File: src/rtl/fifo_pkg.sv
// Shared constants for the FIFO symbol unpacker: word width, symbol widths, mode encoding.
package fifo_pkg;
  localparam int DATA_W = 8;
  localparam int SYM_W3 = 3;
  localparam int SYM_W4 = 4;

  typedef enum logic {
    MODE_SYM3 = 1'b0,
    MODE_SYM4 = 1'b1
  } mode_e;

  function automatic logic [2:0] sym_width(input mode_e m);
    return (m == MODE_SYM4) ? 3'(SYM_W4) : 3'(SYM_W3);
  endfunction
endpackage

File: src/rtl/fifo_sym_unpacker_if.sv
// FIFO read port plus symbol-sink handshake bundle for fifo_sym_unpacker.
// The flush input only exists when built with UNPACK_FLUSH_EN.
interface fifo_sym_unpacker_if #(
  parameter int DATA_W = fifo_pkg::DATA_W,
  parameter int CNT_W  = 5
);
  logic              bit4;
  logic              fifo_empty;
  logic              fifo_rd;
  logic [DATA_W-1:0] fifo_dout;
  logic [3:0]        sym;
  logic              sym_valid;
  logic              sym_ready;
  logic [CNT_W-1:0]  bits_held;
`ifdef UNPACK_FLUSH_EN
  logic              flush;

  modport slave  (input  bit4, fifo_empty, fifo_dout, sym_ready, flush,
                  output fifo_rd, sym, sym_valid, bits_held);
  modport master (output bit4, fifo_empty, fifo_dout, sym_ready, flush,
                  input  fifo_rd, sym, sym_valid, bits_held);
`else
  modport slave  (input  bit4, fifo_empty, fifo_dout, sym_ready,
                  output fifo_rd, sym, sym_valid, bits_held);
  modport master (output bit4, fifo_empty, fifo_dout, sym_ready,
                  input  fifo_rd, sym, sym_valid, bits_held);
`endif
endinterface

File: src/rtl/bit_accum.sv
// LSB-first bit accumulator: consume shifts right by the symbol width, append inserts a
// word just above the surviving valid bits. Bits above cnt are always kept zero.
module bit_accum #(
  parameter int DATA_W = 8,
  parameter int ACC_W  = 16,
  parameter int CNT_W  = 5
) (
  input  logic              i_clk,
  input  logic              i_rst_n,
  input  logic              i_clr,
  input  logic              i_consume,
  input  logic [CNT_W-1:0]  i_shift,
  input  logic              i_append,
  input  logic [DATA_W-1:0] i_data,
  output logic [3:0]        o_low,
  output logic [CNT_W-1:0]  o_cnt
);
  localparam logic [CNT_W-1:0] L_WORD = CNT_W'(DATA_W);

  logic [ACC_W-1:0] r_acc;
  logic [CNT_W-1:0] r_cnt;
  logic [ACC_W-1:0] w_base;
  logic [ACC_W-1:0] w_ins;
  logic [CNT_W-1:0] w_cnt_base;

  always_comb begin
    w_base     = i_consume ? (r_acc >> i_shift) : r_acc;
    w_cnt_base = i_consume ? (r_cnt - i_shift) : r_cnt;
    // Insert position is the bit count left after any same-cycle consume.
    w_ins      = i_append ? ({{(ACC_W-DATA_W){1'b0}}, i_data} << w_cnt_base) : '0;
  end

  always_ff @(posedge i_clk or negedge i_rst_n) begin
    if (!i_rst_n) begin
      r_acc <= '0;
      r_cnt <= '0;
    end else if (i_clr) begin
      r_acc <= '0;
      r_cnt <= '0;
    end else begin
      r_acc <= w_base | w_ins;
      r_cnt <= w_cnt_base + (i_append ? L_WORD : '0);
    end
  end

  assign o_low = r_acc[3:0];
  assign o_cnt = r_cnt;
endmodule

File: src/rtl/fifo_sym_unpacker.sv
// Pops DATA_W-bit FIFO words and re-emits them LSB-first as 3- or 4-bit symbols (valid/ready).
// Build with UNPACK_FLUSH_EN to allow flushing a zero-padded partial symbol.
module fifo_sym_unpacker #(
  parameter int DATA_W = fifo_pkg::DATA_W,
  parameter int ACC_W  = 16,
  parameter int CNT_W  = 5
) (
  input logic               i_clk,
  input logic               i_rst_n,
  fifo_sym_unpacker_if.slave io
);
  import fifo_pkg::*;

  localparam logic [CNT_W-1:0] L_RD_LIM = CNT_W'(ACC_W - DATA_W);

  mode_e            r_mode;
  logic             r_rd_pend;
  logic [3:0]       w_low;
  logic [CNT_W-1:0] w_cnt;
  logic [CNT_W-1:0] w_w;
  logic             w_full;
  logic             w_flush;
  logic             w_vld;
  logic             w_take;
  logic             w_rd;

  assign w_w    = CNT_W'(sym_width(r_mode));
  assign w_full = (w_cnt >= w_w);

`ifdef UNPACK_FLUSH_EN
  assign w_flush = io.flush && io.fifo_empty && !r_rd_pend && (w_cnt != '0) && !w_full;
`else
  assign w_flush = 1'b0;
`endif

  assign w_vld  = w_full || w_flush;
  assign w_take = w_vld && io.sym_ready;
  // Pop only when a whole word is guaranteed to fit; reset also masks the strobe.
  assign w_rd   = i_rst_n && !io.fifo_empty && !r_rd_pend && (w_cnt <= L_RD_LIM);

  bit_accum #(
    .DATA_W (DATA_W),
    .ACC_W  (ACC_W),
    .CNT_W  (CNT_W)
  ) u_accum (
    .i_clk     (i_clk),
    .i_rst_n   (i_rst_n),
    .i_clr     (w_take && w_flush),
    .i_consume (w_take && !w_flush),
    .i_shift   (w_w),
    .i_append  (r_rd_pend),
    .i_data    (io.fifo_dout),
    .o_low     (w_low),
    .o_cnt     (w_cnt)
  );

  always_ff @(posedge i_clk or negedge i_rst_n) begin
    if (!i_rst_n) begin
      r_mode    <= MODE_SYM3;
      r_rd_pend <= 1'b0;
    end else begin
      r_rd_pend <= w_rd;
      // Width is frozen while a symbol is presented but not yet taken.
      if (!(w_vld && !io.sym_ready))
        r_mode <= mode_e'(io.bit4);
    end
  end

  assign io.fifo_rd   = w_rd;
  assign io.sym_valid = w_vld;
  assign io.sym       = !w_vld ? 4'd0 :
                        (r_mode == MODE_SYM4) ? w_low : {1'b0, w_low[2:0]};
  assign io.bits_held = w_cnt;
endmodule

File: src/flat_wrapper.sv
// flat-port wrapper written by rule: the top's interface ports become plain ports
module fifo_sym_unpacker_flat import fifo_pkg::*;
#(
  parameter int DATA_W = fifo_pkg::DATA_W,
  parameter int ACC_W  = 16,
  parameter int CNT_W  = 5
)
  (i_clk, i_rst_n, io_bit4, io_fifo_empty, io_fifo_dout, io_sym_ready, io_fifo_rd, io_sym, io_sym_valid, io_bits_held);
  fifo_sym_unpacker_if #(.DATA_W(DATA_W), .CNT_W(CNT_W)) io_i ();
  input logic i_clk;
  input logic i_rst_n;
  input wire logic [$bits(io_i.bit4)-1:0] io_bit4;
  input wire logic [$bits(io_i.fifo_empty)-1:0] io_fifo_empty;
  input wire logic [$bits(io_i.fifo_dout)-1:0] io_fifo_dout;
  input wire logic [$bits(io_i.sym_ready)-1:0] io_sym_ready;
  output wire logic [$bits(io_i.fifo_rd)-1:0] io_fifo_rd;
  output wire logic [$bits(io_i.sym)-1:0] io_sym;
  output wire logic [$bits(io_i.sym_valid)-1:0] io_sym_valid;
  output wire logic [$bits(io_i.bits_held)-1:0] io_bits_held;
  assign io_i.bit4 = io_bit4;
  assign io_i.fifo_empty = io_fifo_empty;
  assign io_i.fifo_dout = io_fifo_dout;
  assign io_i.sym_ready = io_sym_ready;
  assign io_fifo_rd = io_i.fifo_rd;
  assign io_sym = io_i.sym;
  assign io_sym_valid = io_i.sym_valid;
  assign io_bits_held = io_i.bits_held;
  fifo_sym_unpacker #(.DATA_W(DATA_W), .ACC_W(ACC_W), .CNT_W(CNT_W)) u_core (.i_clk(i_clk), .i_rst_n(i_rst_n), .io(io_i));
endmodule
File: config.mk
export PLATFORM = asap7
export DESIGN_NAME = fifo_sym_unpacker_flat
export DESIGN_NICKNAME = d
export VERILOG_FILES = /design/src/rtl/fifo_pkg.sv /design/src/rtl/fifo_sym_unpacker_if.sv /design/src/rtl/bit_accum.sv /design/src/rtl/fifo_sym_unpacker.sv /design/src/flat_wrapper.sv
export SDC_FILE = /design/constraint.sdc
export NUM_CORES = 1
export LEC_CHECK = 0
export ABC_AREA = 1
export BUFFER_PORTS_ARGS = -buffer_cell BUFx2_ASAP7_75t_R
export CORE_MARGIN = 2
export CORE_UTILIZATION = 64
export CORNER = TC
export DETAILED_ROUTE_END_ITERATION = 6
export PLACE_DENSITY = 0.95
export SYNTH_ARGS = -nofsm -noshare
export SYNTH_HDL_FRONTEND = slang
export SYNTH_SLANG_ARGS = --single-unit
File: constraint.sdc
# times in ps, capacitances in fF
create_clock -name i_clk -period 565 [get_ports i_clk]
set_input_delay 113 -clock i_clk [delete_from_list [all_inputs] [get_ports i_clk]]
set_output_delay 113 -clock i_clk [all_outputs]
set_load 2 [all_outputs]
==> results of run 1 <==
==> registers in the layout, indices dropped and copies added (netlist names) <==
name	flops
u_core.r_mode	1
u_core.r_rd_pend	1
u_core.u_accum.o_cnt	5
u_core.u_accum.r_acc	16
==> final timing paths <==
path,to,cells after the start
setup / recovery,u_core.u_accum.r_acc[14],11
hold / removal,u_core.u_accum.r_acc[13],2
setup reg to reg,u_core.u_accum.r_acc[14],11
hold reg to reg,u_core.u_accum.r_acc[13],2
max in group asynchronous,u_core.u_accum.r_acc[9],1
min in group asynchronous,u_core.u_accum.r_acc[15],1
==> metrics by stage <==
stage	total power [W]	setup slack, ps
CTS	0.0004567	53.73
floorplan	0.0004109	194.4
global placement	0.0004314	70.47
finish	0.0004570	48.13
global route	0.0004753	30.19
detailed placement	0.0004364	55.32
==> synthesized netlist by cell type (2+ instances only) <==
cell type,count
OR3x1,5
INVx1,25
OA211x2,9
INVx2,2
NAND3x1,3
NAND2x1,36
AND3x1,5
OAI21x1,25
NAND2x2,5
AO21x1,18
BUFx2,6
INVx4,2
DFFASRHQNx1,23
AND2x2,8
AOI21x1,32
NOR2x2,2
NOR2x1,21
BUFx6f,3
==> cell usage in the layout (no fill, tap or decap) <==
cell type and instances:
XNOR2x2 1, AOI22x1 1, INVx3 1, AO32x1 1
AND2x4 1, TIEHIx1 23, INVx4 2, NOR2x1 21
INVx2 2, DFFASRHQNx1 23, XOR2x2 1, OA211x2 9
AO21x1 18, NOR2x2 2, NOR3x1 1, INVx1 25
OAI21x1 25, OR3x1 5, BUFx2 27, AND4x1 1
AOI21x1 32, AO221x1 1, AND5x1 1, NAND2x2 5
NAND3x1 3, OA21x2 1, AND2x2 8, AND3x1 5
NAND2x1 36
==> cell families (layout without fill, tap and decap cells) <==
kind of cell | after synthesis | after routing | synth area share
buffers and inverters | 41 | 57 | 0.08990
other | 1 | 23 | 0.001450
AND/OR/NAND/NOR | 89 | 89 | 0.2847
flip-flops | 23 | 23 | 0.2890
AO/OA/AOI/OAI | 88 | 88 | 0.3243
XOR/XNOR | 2 | 2 | 0.01063
==> area by class of cell <==
class,count,area (um^2),area share
flip-flops and latches,23,8.719,0.2623
multi-input cells,179,18.69,0.5623
well taps,48,1.400,0.04211
tie cells,23,1.006,0.03026
inverters,30,1.458,0.04386
clock buffers,4,0.2916,0.008772
repair buffers,23,1.677,0.05044
==> worst min-delay path, delay by kind of cell (launching register included) <==
family / cells / cell delay (ps)
AO/OA/AOI/OAI: 2 / 27
flip-flops: 1 / 63
==> where the power goes <==
group	total, W	switching, W	leakage (nW)	internal [W]
sequential	0.000105	0.0000278	3.85	0.0000776
clock	0.0000218	0.0000146	0.273	0.00000725
combinational	0.000330	0.000211	16.7	0.000119
total	0.000457	0.000253	20.9	0.000204
==> routing by layer <==
layer | wire, um | global-route usage
M6 | 0 | 0
M4 | 72 | 0.01328
M3 | 308 | 0.1299
M5 | 18 | 0.01739
M7 | 0 | 0
M2 | 206 | 0.1298
==> impl_results.md, run 1 <==
* Status: finished, final reports clean
* Post-cts sizing count at 0
* Final Hold Fails at 0
* CTS tree: built
* Setup bufs post-CTS at 0
* GRT Overall Usage at 0.06054
* RD Place Congestion at 0.5662
* Total CTS buffers at 3
* Die footprint at around 120 um^2
* Cells after DPL at approximately 330
* Main area contributors after synthesis: DFFASRHQNx1 29%, AOI21x1 12%, NAND2x1 10%
* Min-Delay Path Class: reg2reg
* Antenna diodes at 0
* Total wire length at about 610 um
* Maximum clock rate at 1.935 GHz
* DRT iter0 DRCs at 41
* Die Wd at about 11 um
* Routed Antenna Nets at 0
* # IOs at 24
* Setup TNS at 0 ps
* Hold slack at approximately 70 ps
* Post-DP HPWL at approximately 510 um
* Top_reg_cell synth: DFFASRHQNx1
* Crit share post-route at 0.9148
* Vias in the first global route at 2016
* Clk_skew at approximately 4.3 ps
* Share of layout cells above drive strength 1 at 0.2128
* Max stage delay cell, worst path: DFFASRHQNx1
* First-pass GRT wire length at 959 um
* CP required at roughly 600 ps
* Fin area at 33.24 um^2
* Fin crit period at 516.9 ps
* Drt wl/cell at between 1.5 and 2 um
* Num rows at 24
* Crit-path cells: INVx2 > NOR3x1 > OAI21x1 > NAND2x1 > NAND2x2 > NOR2x1 > OAI21x1 > NAND2x1 > NOR2x1 > NOR2x1 > OAI21x1
* Crit path from: u_core.r_mode
* Htree depth at 1
* Later-pin clock latency in the skew report at between 40 and 50 ps
* Via count at about 2.3k
* DR pass1 iterations at 4
* Nets at approximately 300
* CP Class: reg2reg
* Ys async rst share at 1.000
* Root Buffer: BUFx2
* CP Launch Type: flop
* Initial Utilization at 0.6842
* CP peak stage delay at ~110 ps
* Synthesized area per cell at 0.1236 um^2
* CP endpoint kind: flop
* Worst-path fanout max at 19
* Number of remaining DRC errors at 0
* Pwr per Cell Area at between 10000 and 15000 mW/mm^2
* Max_cap viols at 0
* Core Util, Final at 0.7540
* Count of fill cells added during filler insertion at 245
* CTS max path bufs at 2
* Die Ht at 10.87 um
* Area delta synth->final at 10.20%
* Cell variety after synth at 32
* Port buffer count at 23
* Hold Path Origin: u_core.u_accum.r_acc[13]
* GR Overflow Total at 0
* Placed Area at 32.95 um^2
* Cell accounting for the most synthesized area: DFFASRHQNx1
* Post-synth top area share at 0.2890
* Slew headroom at 0.4864
* Number of synthesis warnings at 1
* CTS hold repair buffers at 0
* Core area at between 40 and 50 um^2
* Critical path's top delay family: simple AND/OR/NAND/NOR gates
* Seq/Total Area, Yosys at 0.2890
* Vias per inst at slightly below 7
* Non-Filler Instances at 330
* # setup viols final at 0
* Worst reg2reg setup slack at 48 ps
* Leak pwr at 20.86 nW
* Pin count of the biggest net entering global routing at 25
* CTS sink cnt at 23
* Worst-path clk slew at 39 ps
* Post-Syn Instances at 244
* Fin. max-slew vios at 0
* RR Startpoint: u_core.r_mode
* Worst vdd ir at 2.855 mV
* Worst EP arrival at roughly 550 ps
* Synth Cell Area at approximately 30 um^2
* Unrepaired setup endpoints after global routing: no
* CP Buf/Inv Count at 1
* Flops & latches, synth at 23
* Worst-Margin Slew at 164.4 ps
(Power assumes the default switching activity.)
==> run 2: changes to the inputs <==
- CORE_UTILIZATION: 64 -> 67
- SYNTH_HIERARCHICAL: default -> 1
- SYNTH_MINIMUM_KEEP_SIZE: default -> 0
==> run 2 against run 1 <==
Synthesized cell count rose by 61%. Final cell count grew 47%. Maximum frequency up 1.8%. Hold slack improved by 0.11 ps. Via count is 50% higher. Clock skew up 0.76 ps. Area after synthesis increased by 55%. Sequential power down 34%. Die area increased by 29%. Total power up 22%. Combinational power increased by 41%. Critical path type unchanged. Critical endpoint is now u_core/u_accum/r_acc[3]. Highest routed layer unchanged.
==> impl_results.md, run 2 <==
* Status: finished, final reports clean (unchanged)
* Cell variety after synth at 40 (was 32)
* Die Wd at 12.36 um (was 10.87 um)
* Ys async rst share at 1.000 (unchanged)
* DRT M2 WL at 300 um (was 206 um)
* Most frequent cells in the layout: 61 x AOI21x1, 48 x NAND2x1, 43 x OAI21x1, 39 x NOR2x1, 37 x INVx1 (was 36 x NAND2x1, 32 x AOI21x1, 27 x BUFx2, 25 x INVx1, 25 x OAI21x1)
* Post-synth top area share at 0.1862 (was 0.2890)
* Most frequent cells after synthesis: 61 x AOI21x1, 48 x NAND2x1, 43 x OAI21x1 (was 36 x NAND2x1, 32 x AOI21x1, 25 x INVx1, 25 x OAI21x1, 23 x DFFASRHQNx1)
* GR Overflow Total at 0 (unchanged)
* Top_reg_cell synth: DFFASRHQNx1 (unchanged)
* Post-DP HPWL at 748.3 um (was 506.8 um)
* Worst-Margin Slew at 117.4 ps (was 164.4 ps)
* Synth Cell Area at 46.82 um^2 (was 30.17 um^2)
* Maximum clock rate at 1.969 GHz (was 1.935 GHz)
* Total wire length at 888 um (was 606 um)
* Worst reg2reg setup slack at 57 ps (was 48 ps)
* Wire length on M3 at 493 um (was 308 um)
* Initial Utilization at 0.6996 (was 0.6842)
* Fin. max-slew vios at 0 (unchanged)
* Cell accounting for the most synthesized area: DFFASRHQNx1 (unchanged)
* Main area contributors after synthesis: DFFASRHQNx1 19%, AOI21x1 15%, OAI21x1 11% (was DFFASRHQNx1 29%, AOI21x1 12%, NAND2x1 10%)
* Pin count of the biggest net entering global routing at 43 (was 25)
* CP Class: reg2reg (unchanged)
* Synthesized area per cell at 0.1194 um^2 (was 0.1236 um^2)
* Min-Delay Path Class: in2reg (was reg2reg)
* GRT Overall Usage at 0.07333 (was 0.06054)
* Nets at 441 (was 296)
* RD Place Congestion at 0.6346 (was 0.5662)
* Total CTS buffers at 3 (unchanged)
* Unrepaired setup endpoints after global routing: no (unchanged)
* Share of layout cells above drive strength 1 at 0.2183 (was 0.2128)
* Via count at 3420 (was 2278)
* # setup viols final at 0 (unchanged)
* Register with the most flip-flops: u_core/u_accum/r_acc (was u_core.u_accum.r_acc)
* Pwr per Cell Area at 11230 mW/mm^2 (was 13750 mW/mm^2)
* Core area at 66.92 um^2 (was 44.09 um^2)
* Count of fill cells added during filler insertion at 337 (was 245)
* Number of remaining DRC errors at 0 (unchanged)
* Die Ht at 12.36 um (was 10.87 um)
* # IOs at 24 (unchanged)
* Seq/Total Area, Yosys at 0.1862 (was 0.2890)
* Max_cap viols at 0 (unchanged)
* Root Buffer: BUFx2 (unchanged)
* Final Hold Fails at 0 (unchanged)
* Flops & latches, synth at 23 (unchanged)
* Count leader, synth: AOI21x1 (was NAND2x1)
* Routed Antenna Nets at 0 (unchanged)
* DRT iter0 DRCs at 67 (was 41)
* Setup Slack @ Placement at 74.94 ps (was 55.32 ps)
* Highest routed layer: M5 (unchanged)
* CP required at 597 ps (was 596 ps)
* Worst-path fanout max at 13 (was 19)
* Post-Syn Instances at 392 (was 244)
* Post-cts sizing count at 0 (unchanged)
* Vias per inst at 7.037 (was 6.903)
* DR pass1 iterations at 2 (was 4)
* CTS hold repair buffers at 0 (unchanged)
* Cells after DPL at 482 (was 326)
* First-pass GRT wire length at 1.505 mm (was 959 um)
* Setup TNS at 0 ps (unchanged)
* Die footprint at 152.7 um^2 (was 118.0 um^2)
* Most common cell after layout, fill and taps aside: AOI21x1 (was NAND2x1)
* CTS tree: built (unchanged)
* Worst-path clk slew at 42 ps (was 39 ps)
* CP Launch Type: flop (unchanged)
* M4 WL post-DR at 78 um (was 72 um)
* Fin crit period at 507.9 ps (was 516.9 ps)
* Later-pin clock latency in the skew report at 50 ps (was 49 ps)
* CTS sink cnt at 23 (unchanged)
* Flip-flop count of the largest register after layout at 16 (unchanged)
* Worst vdd ir at 2.914 mV (was 2.855 mV)
* Core Util, Final at 0.7407 (was 0.7540)
* Slew headroom at 0.6331 (was 0.4864)
* Multi-input combinational cell area at 33.07 um^2 (was 18.69 um^2)
* Sequential cell area at 8.719 um^2 (unchanged)
* Num rows at 30 (was 24)
* CTS max path bufs at 2 (unchanged)
* Htree depth at 1 (unchanged)
* Port buffer count at 23 (unchanged)
* Drt wl/cell at 1.827 um (was 1.836 um)
* Leak pwr at 36.82 nW (was 20.86 nW)
* CP endpoint kind: flop (unchanged)
* Vias in the first global route at 3135 (was 2016)
* Crit share post-route at 0.8990 (was 0.9148)
* Worst EP arrival at 539 ps (was 547 ps)
* Setup bufs post-CTS at 0 (unchanged)
* Clk_skew at 5.052 ps (was 4.287 ps)
* Number of synthesis warnings at 34 (was 1)
* Non-Filler Instances at 486 (was 330)
* Worst setup margin at 57.09 ps (was 48.13 ps)
* Antenna diodes at 0 (unchanged)
* Area delta synth->final at 5.887% (was 10.20%)
run 2: changes by cell type in the layout (fill, tap and decap cells not counted), moves of 4 or more:
cell     change
AND2x2      +15
AOI21x1     +29
AOI22x1      +4
BUFx3        +7
INVx1       +12
NAND2x1     +12
NAND3x1     +10
NOR2x1      +18
NOR2x2       +4
OA211x2      -9
OA22x2       +4
OAI21x1     +18
OR3x1        -4
TIELOx1      +5
run 2: worst paths after layout:
path / from / to / cells past startpoint
setup reg to reg: u_core/u_accum/o_cnt[2] / u_core/u_accum/r_acc[3] / 10
hold reg to reg: u_core/u_accum/r_acc[10] / u_core/u_accum/r_acc[10] / 2
hold / removal: io_bit4 / u_core/r_mode / 3
min in group asynchronous: i_rst_n / u_core/u_accum/r_acc[3] / 1
max in group asynchronous: i_rst_n / u_core/u_accum/r_acc[6] / 1
setup / recovery: u_core/u_accum/o_cnt[2] / u_core/u_accum/r_acc[3] / 10
run 2: layout make-up:
type,instances,area share
repair buffers,31,0.04912
clock buffers,4,0.005882
multi-input cells,297,0.6671
tie cells,28,0.02471
flip-flops and latches,23,0.1759
inverters,43,0.04206
well taps,60,0.03529
run 2: logic make-up after synthesis:
family                   synth area share
XOR/XNOR                          0.01433
buffers and inverters              0.1046
flip-flops                         0.1862
adder cells (fa/ha/maj)          0.004360
other                            0.002803
AO/OA/AOI/OAI                      0.3463
AND/OR/NAND/NOR                    0.3413
run 2: layer usage:
metal | GRT usage | up-vias
M2 | 0.1594 | 1871
M4 | 0.008680 | 13
M3 | 0.1684 | 218
M1 | - | 1318
M5 | 0.01294 | 0
M7 | 0 | -
M6 | 0 | 0
run 2: power breakdown:
group / switching, W / total, W / internal (W)
combinational: 0.000314 / 0.000465 / 0.000151
sequential: 0.0000167 / 0.0000694 / 0.0000527
clock: 0.0000153 / 0.0000225 / 0.00000726
total: 0.000346 / 0.000557 / 0.000211
run 2: critical path, cell delays in order, from the launching register on:
cell,delay [ps]
DFFASRHQNx1,92
INVx1,50
NOR3x2,35
NAND2x2,24
AND2x2,60
BUFx3,46
AND3x1,71
INVx1,44
AOI211x1,27
NOR2x1,19
AOI21x1,15
run 2: stage by stage:
step / instance area, um^2 / power, W / hold WS, ps
4_1_cts: 49.57 / 0.0005538 / 70.07
3_3_place_gp: 49.28 / 0.0005243 / 74.50
5_1_grt: 49.57 / 0.0005795 / 69.03
2_1_floorplan: 47.91 / 0.0005101 / 72.91
6_report: 49.57 / 0.0005569 / 69.06
3_5_place_dp: 49.28 / 0.0005325 / 76.95
==> run 3: changes to the inputs <==
- MAX_ROUTING_LAYER: default -> M5
==> run 3 against run 2 <==
Final area is the same. Sequential share of layout area is the same. Largest cell class unchanged. Critical path type unchanged. Highest routed layer unchanged. Maximum frequency grew 1.9%. Clock power shrank 2%. Clock-buffer cell count is the same. Largest power group unchanged. Hold slack gained 2.0 ps.
==> impl_results.md, run 3 (synthesis results as in run 2) <==
* Status: finished, final reports clean (unchanged)
* Area delta synth->final at 5.887% (unchanged)
* Htree depth at 1 (unchanged)
* Most common cell after layout, fill and taps aside: AOI21x1 (unchanged)
* M4 WL post-DR at 83 um (was 78 um)
* Max stage delay cell, worst path: DFFASRHQNx1 (unchanged)
* Setup TNS at 0 ps (unchanged)
* Pin count of the biggest net entering global routing at 43 (unchanged)
* CTS hold repair buffers at 0 (unchanged)
* CP Class: reg2reg (unchanged)
* Crit share post-route at 0.8818 (was 0.8990)
* Core area at 66.92 um^2 (unchanged)
* Post-DP HPWL at 731.2 um (was 748.3 um)
* Drt wl/cell at 1.798 um (was 1.827 um)
* RD Place Congestion at 0.7039 (was 0.6346)
* Worst vdd ir at 3.059 mV (was 2.914 mV)
* GR Overflow Total at 0 (unchanged)
* CTS sink cnt at 23 (unchanged)
* Most frequent cells in the layout: 61 x AOI21x1, 48 x NAND2x1, 43 x OAI21x1, 39 x NOR2x1, 37 x INVx1 (unchanged)
* Number of remaining DRC errors at 0 (unchanged)
* Vias per inst at 6.848 (was 7.037)
* First-pass GRT wire length at 1.475 mm (was 1.505 mm)
* Hold endpoint: u_core/r_mode (unchanged)
* Fin crit period at 498.2 ps (was 507.9 ps)
* Hold Path Depth at 3 (unchanged)
* CP required at 597 ps (about the same)
* Unrepaired setup endpoints after global routing: no (unchanged)
* CP peak stage delay at 91 ps (was 92 ps)
* Register with the most flip-flops: u_core/u_accum/r_acc (unchanged)
* Max_cap viols at 0 (unchanged)
* R2R depth at 10 (unchanged)
* Vias in the first global route at 3143 (was 3135)
* Num rows at 30 (unchanged)
* # IOs at 24 (unchanged)
* DRT iter0 DRCs at 67 (unchanged)
* # setup viols final at 0 (unchanged)
* Critical path's top delay family: simple AND/OR/NAND/NOR gates (unchanged)
* Initial Utilization at 0.6996 (unchanged)
* CP endpoint kind: flop (unchanged)
* Via count at 3328 (was 3420)
* Count of fill cells added during filler insertion at 311 (was 337)
* Flip-flop count of the largest register after layout at 16 (unchanged)
* RR Startpoint: u_core/u_accum/o_cnt[2] (unchanged)
* Port buffer count at 23 (unchanged)
* Non-Filler Instances at 486 (unchanged)
* Pwr per Cell Area at 11180 mW/mm^2 (was 11230 mW/mm^2)
* Share of layout cells above drive strength 1 at 0.2183 (unchanged)
* Setup bufs post-CTS at 0 (unchanged)
* Wire length on M3 at 470 um (was 493 um)
* Later-pin clock latency in the skew report at 50 ps (about the same)
* DRT M2 WL at 301 um (was 300 um)
* Die footprint at 152.7 um^2 (unchanged)
* Worst-Margin Slew at 114.3 ps (was 117.4 ps)
* Leak pwr at 36.82 nW (unchanged)
* Total CTS buffers at 3 (unchanged)
* Worst-path clk slew at 41 ps (was 42 ps)
* CP Launch Type: flop (unchanged)
* Maximum clock rate at 2.007 GHz (was 1.969 GHz)
* Fin. max-slew vios at 0 (unchanged)
* CTS max path bufs at 2 (unchanged)
* Clk_skew at 5.584 ps (was 5.052 ps)
* Reg-to-Reg End: u_core/u_accum/r_acc[3] (unchanged)
* Nets at 441 (unchanged)
* Critical path's most frequent cell: INVx1 (unchanged)
* Root Buffer: BUFx2 (unchanged)
* Worst EP arrival at 530 ps (was 539 ps)
* Hold Path Origin: io_bit4 (unchanged)
* Die Wd at 12.36 um (unchanged)
* Post-cts sizing count at 0 (unchanged)
* Die Ht at 12.36 um (unchanged)
* Min-Delay Path Class: in2reg (unchanged)
* GRT Overall Usage at 0.09419 (was 0.07333)
* Slew headroom at 0.6429 (was 0.6331)
* Crit-path cells: INVx1 > NOR3x2 > NAND2x2 > AND2x2 > BUFx3 > AND3x1 > INVx1 > AOI211x1 > NOR2x1 > AOI21x1 (unchanged)
* Total wire length at 874 um (was 888 um)
* DR pass1 iterations at 4 (was 2)
* Worst-path fanout max at 13 (unchanged)
* Cells after DPL at 482 (unchanged)
* Antenna diodes at 0 (unchanged)
* CTS tree: built (unchanged)
* Worst reg2reg setup slack at 67 ps (was 57 ps)
* Final Hold Fails at 0 (unchanged)
* CP Buf/Inv Count at 3 (unchanged)
* Routed Antenna Nets at 0 (unchanged)
## run 3: cell counts in the layout (fill, tap and decap cells not counted)
Identical to the previous run, type by type.
## run 3: per-layer routing
layer  track usage  share of wire  vias to the layer above
M7               -              0                        -
M2          0.1623           0.34                     1795
M6               -              0                        0
M3          0.1589           0.54                      197
M1               -              -                     1320
M4        0.009995          0.095                       16
M5         0.01483          0.022                        0
## run 3: report_power, final
| part | total [W] | switching [W] | internal (W) |
|---|---|---|---|
| Clock | 0.0000220 | 0.0000147 | 0.00000726 |
| Combinational | 0.000463 | 0.000312 | 0.000151 |
| Sequential | 0.0000691 | 0.0000164 | 0.0000527 |
## run 3: worst reg2reg max path, stage delays in order (launching register included)
cell and delay (ps):
DFFASRHQNx1 91, INVx1 50, NOR3x2 34, NAND2x2 23
AND2x2 59, BUFx3 50, AND3x1 72, INVx1 45
AOI211x1 26, NOR2x1 18, AOI21x1 14
## run 3: stage by stage
step | util | hold WS (ps) | setup WS (ps) | power [W] | instance area (um^2)
after floorplan | - | 72.91 | 135.3 | 0.0005101 | 47.91
after global placement | 0.7364 | 74.52 | 90.53 | 0.0005243 | 49.28
after detailed placement | 0.7364 | 76.17 | 82.81 | 0.0005316 | 49.28
after CTS | 0.7407 | 71.00 | 75.67 | 0.0005529 | 49.57
after global routing | 0.7407 | 68.96 | 51.82 | 0.0005783 | 49.57
final | 0.7407 | 71.10 | 66.76 | 0.0005544 | 49.57
## run 3: worst max-delay path by stage
stage                                 start                        to  slack [ps]  cells after the start
floorplan           u_core/u_accum/o_cnt[2]  u_core/u_accum/r_acc[12]         135                     15
global placement    u_core/u_accum/o_cnt[2]   u_core/u_accum/r_acc[3]          91                     10
detailed placement  u_core/u_accum/o_cnt[2]   u_core/u_accum/r_acc[3]          83                     10
CTS                 u_core/u_accum/o_cnt[2]   u_core/u_accum/r_acc[3]          76                     10
global route        u_core/u_accum/o_cnt[2]   u_core/u_accum/r_acc[3]          52                     10
finish              u_core/u_accum/o_cnt[2]   u_core/u_accum/r_acc[3]          67                     10
## run 3: cell type report
cell class | count | area, um^2 | area share
multi-input cells | 297 | 33.07 | 0.6671
flip-flops and latches | 23 | 8.719 | 0.1759
repair buffers | 31 | 2.435 | 0.04912
inverters | 43 | 2.085 | 0.04206
well taps | 60 | 1.750 | 0.03529
tie cells | 28 | 1.225 | 0.02471
clock buffers | 4 | 0.2916 | 0.005882
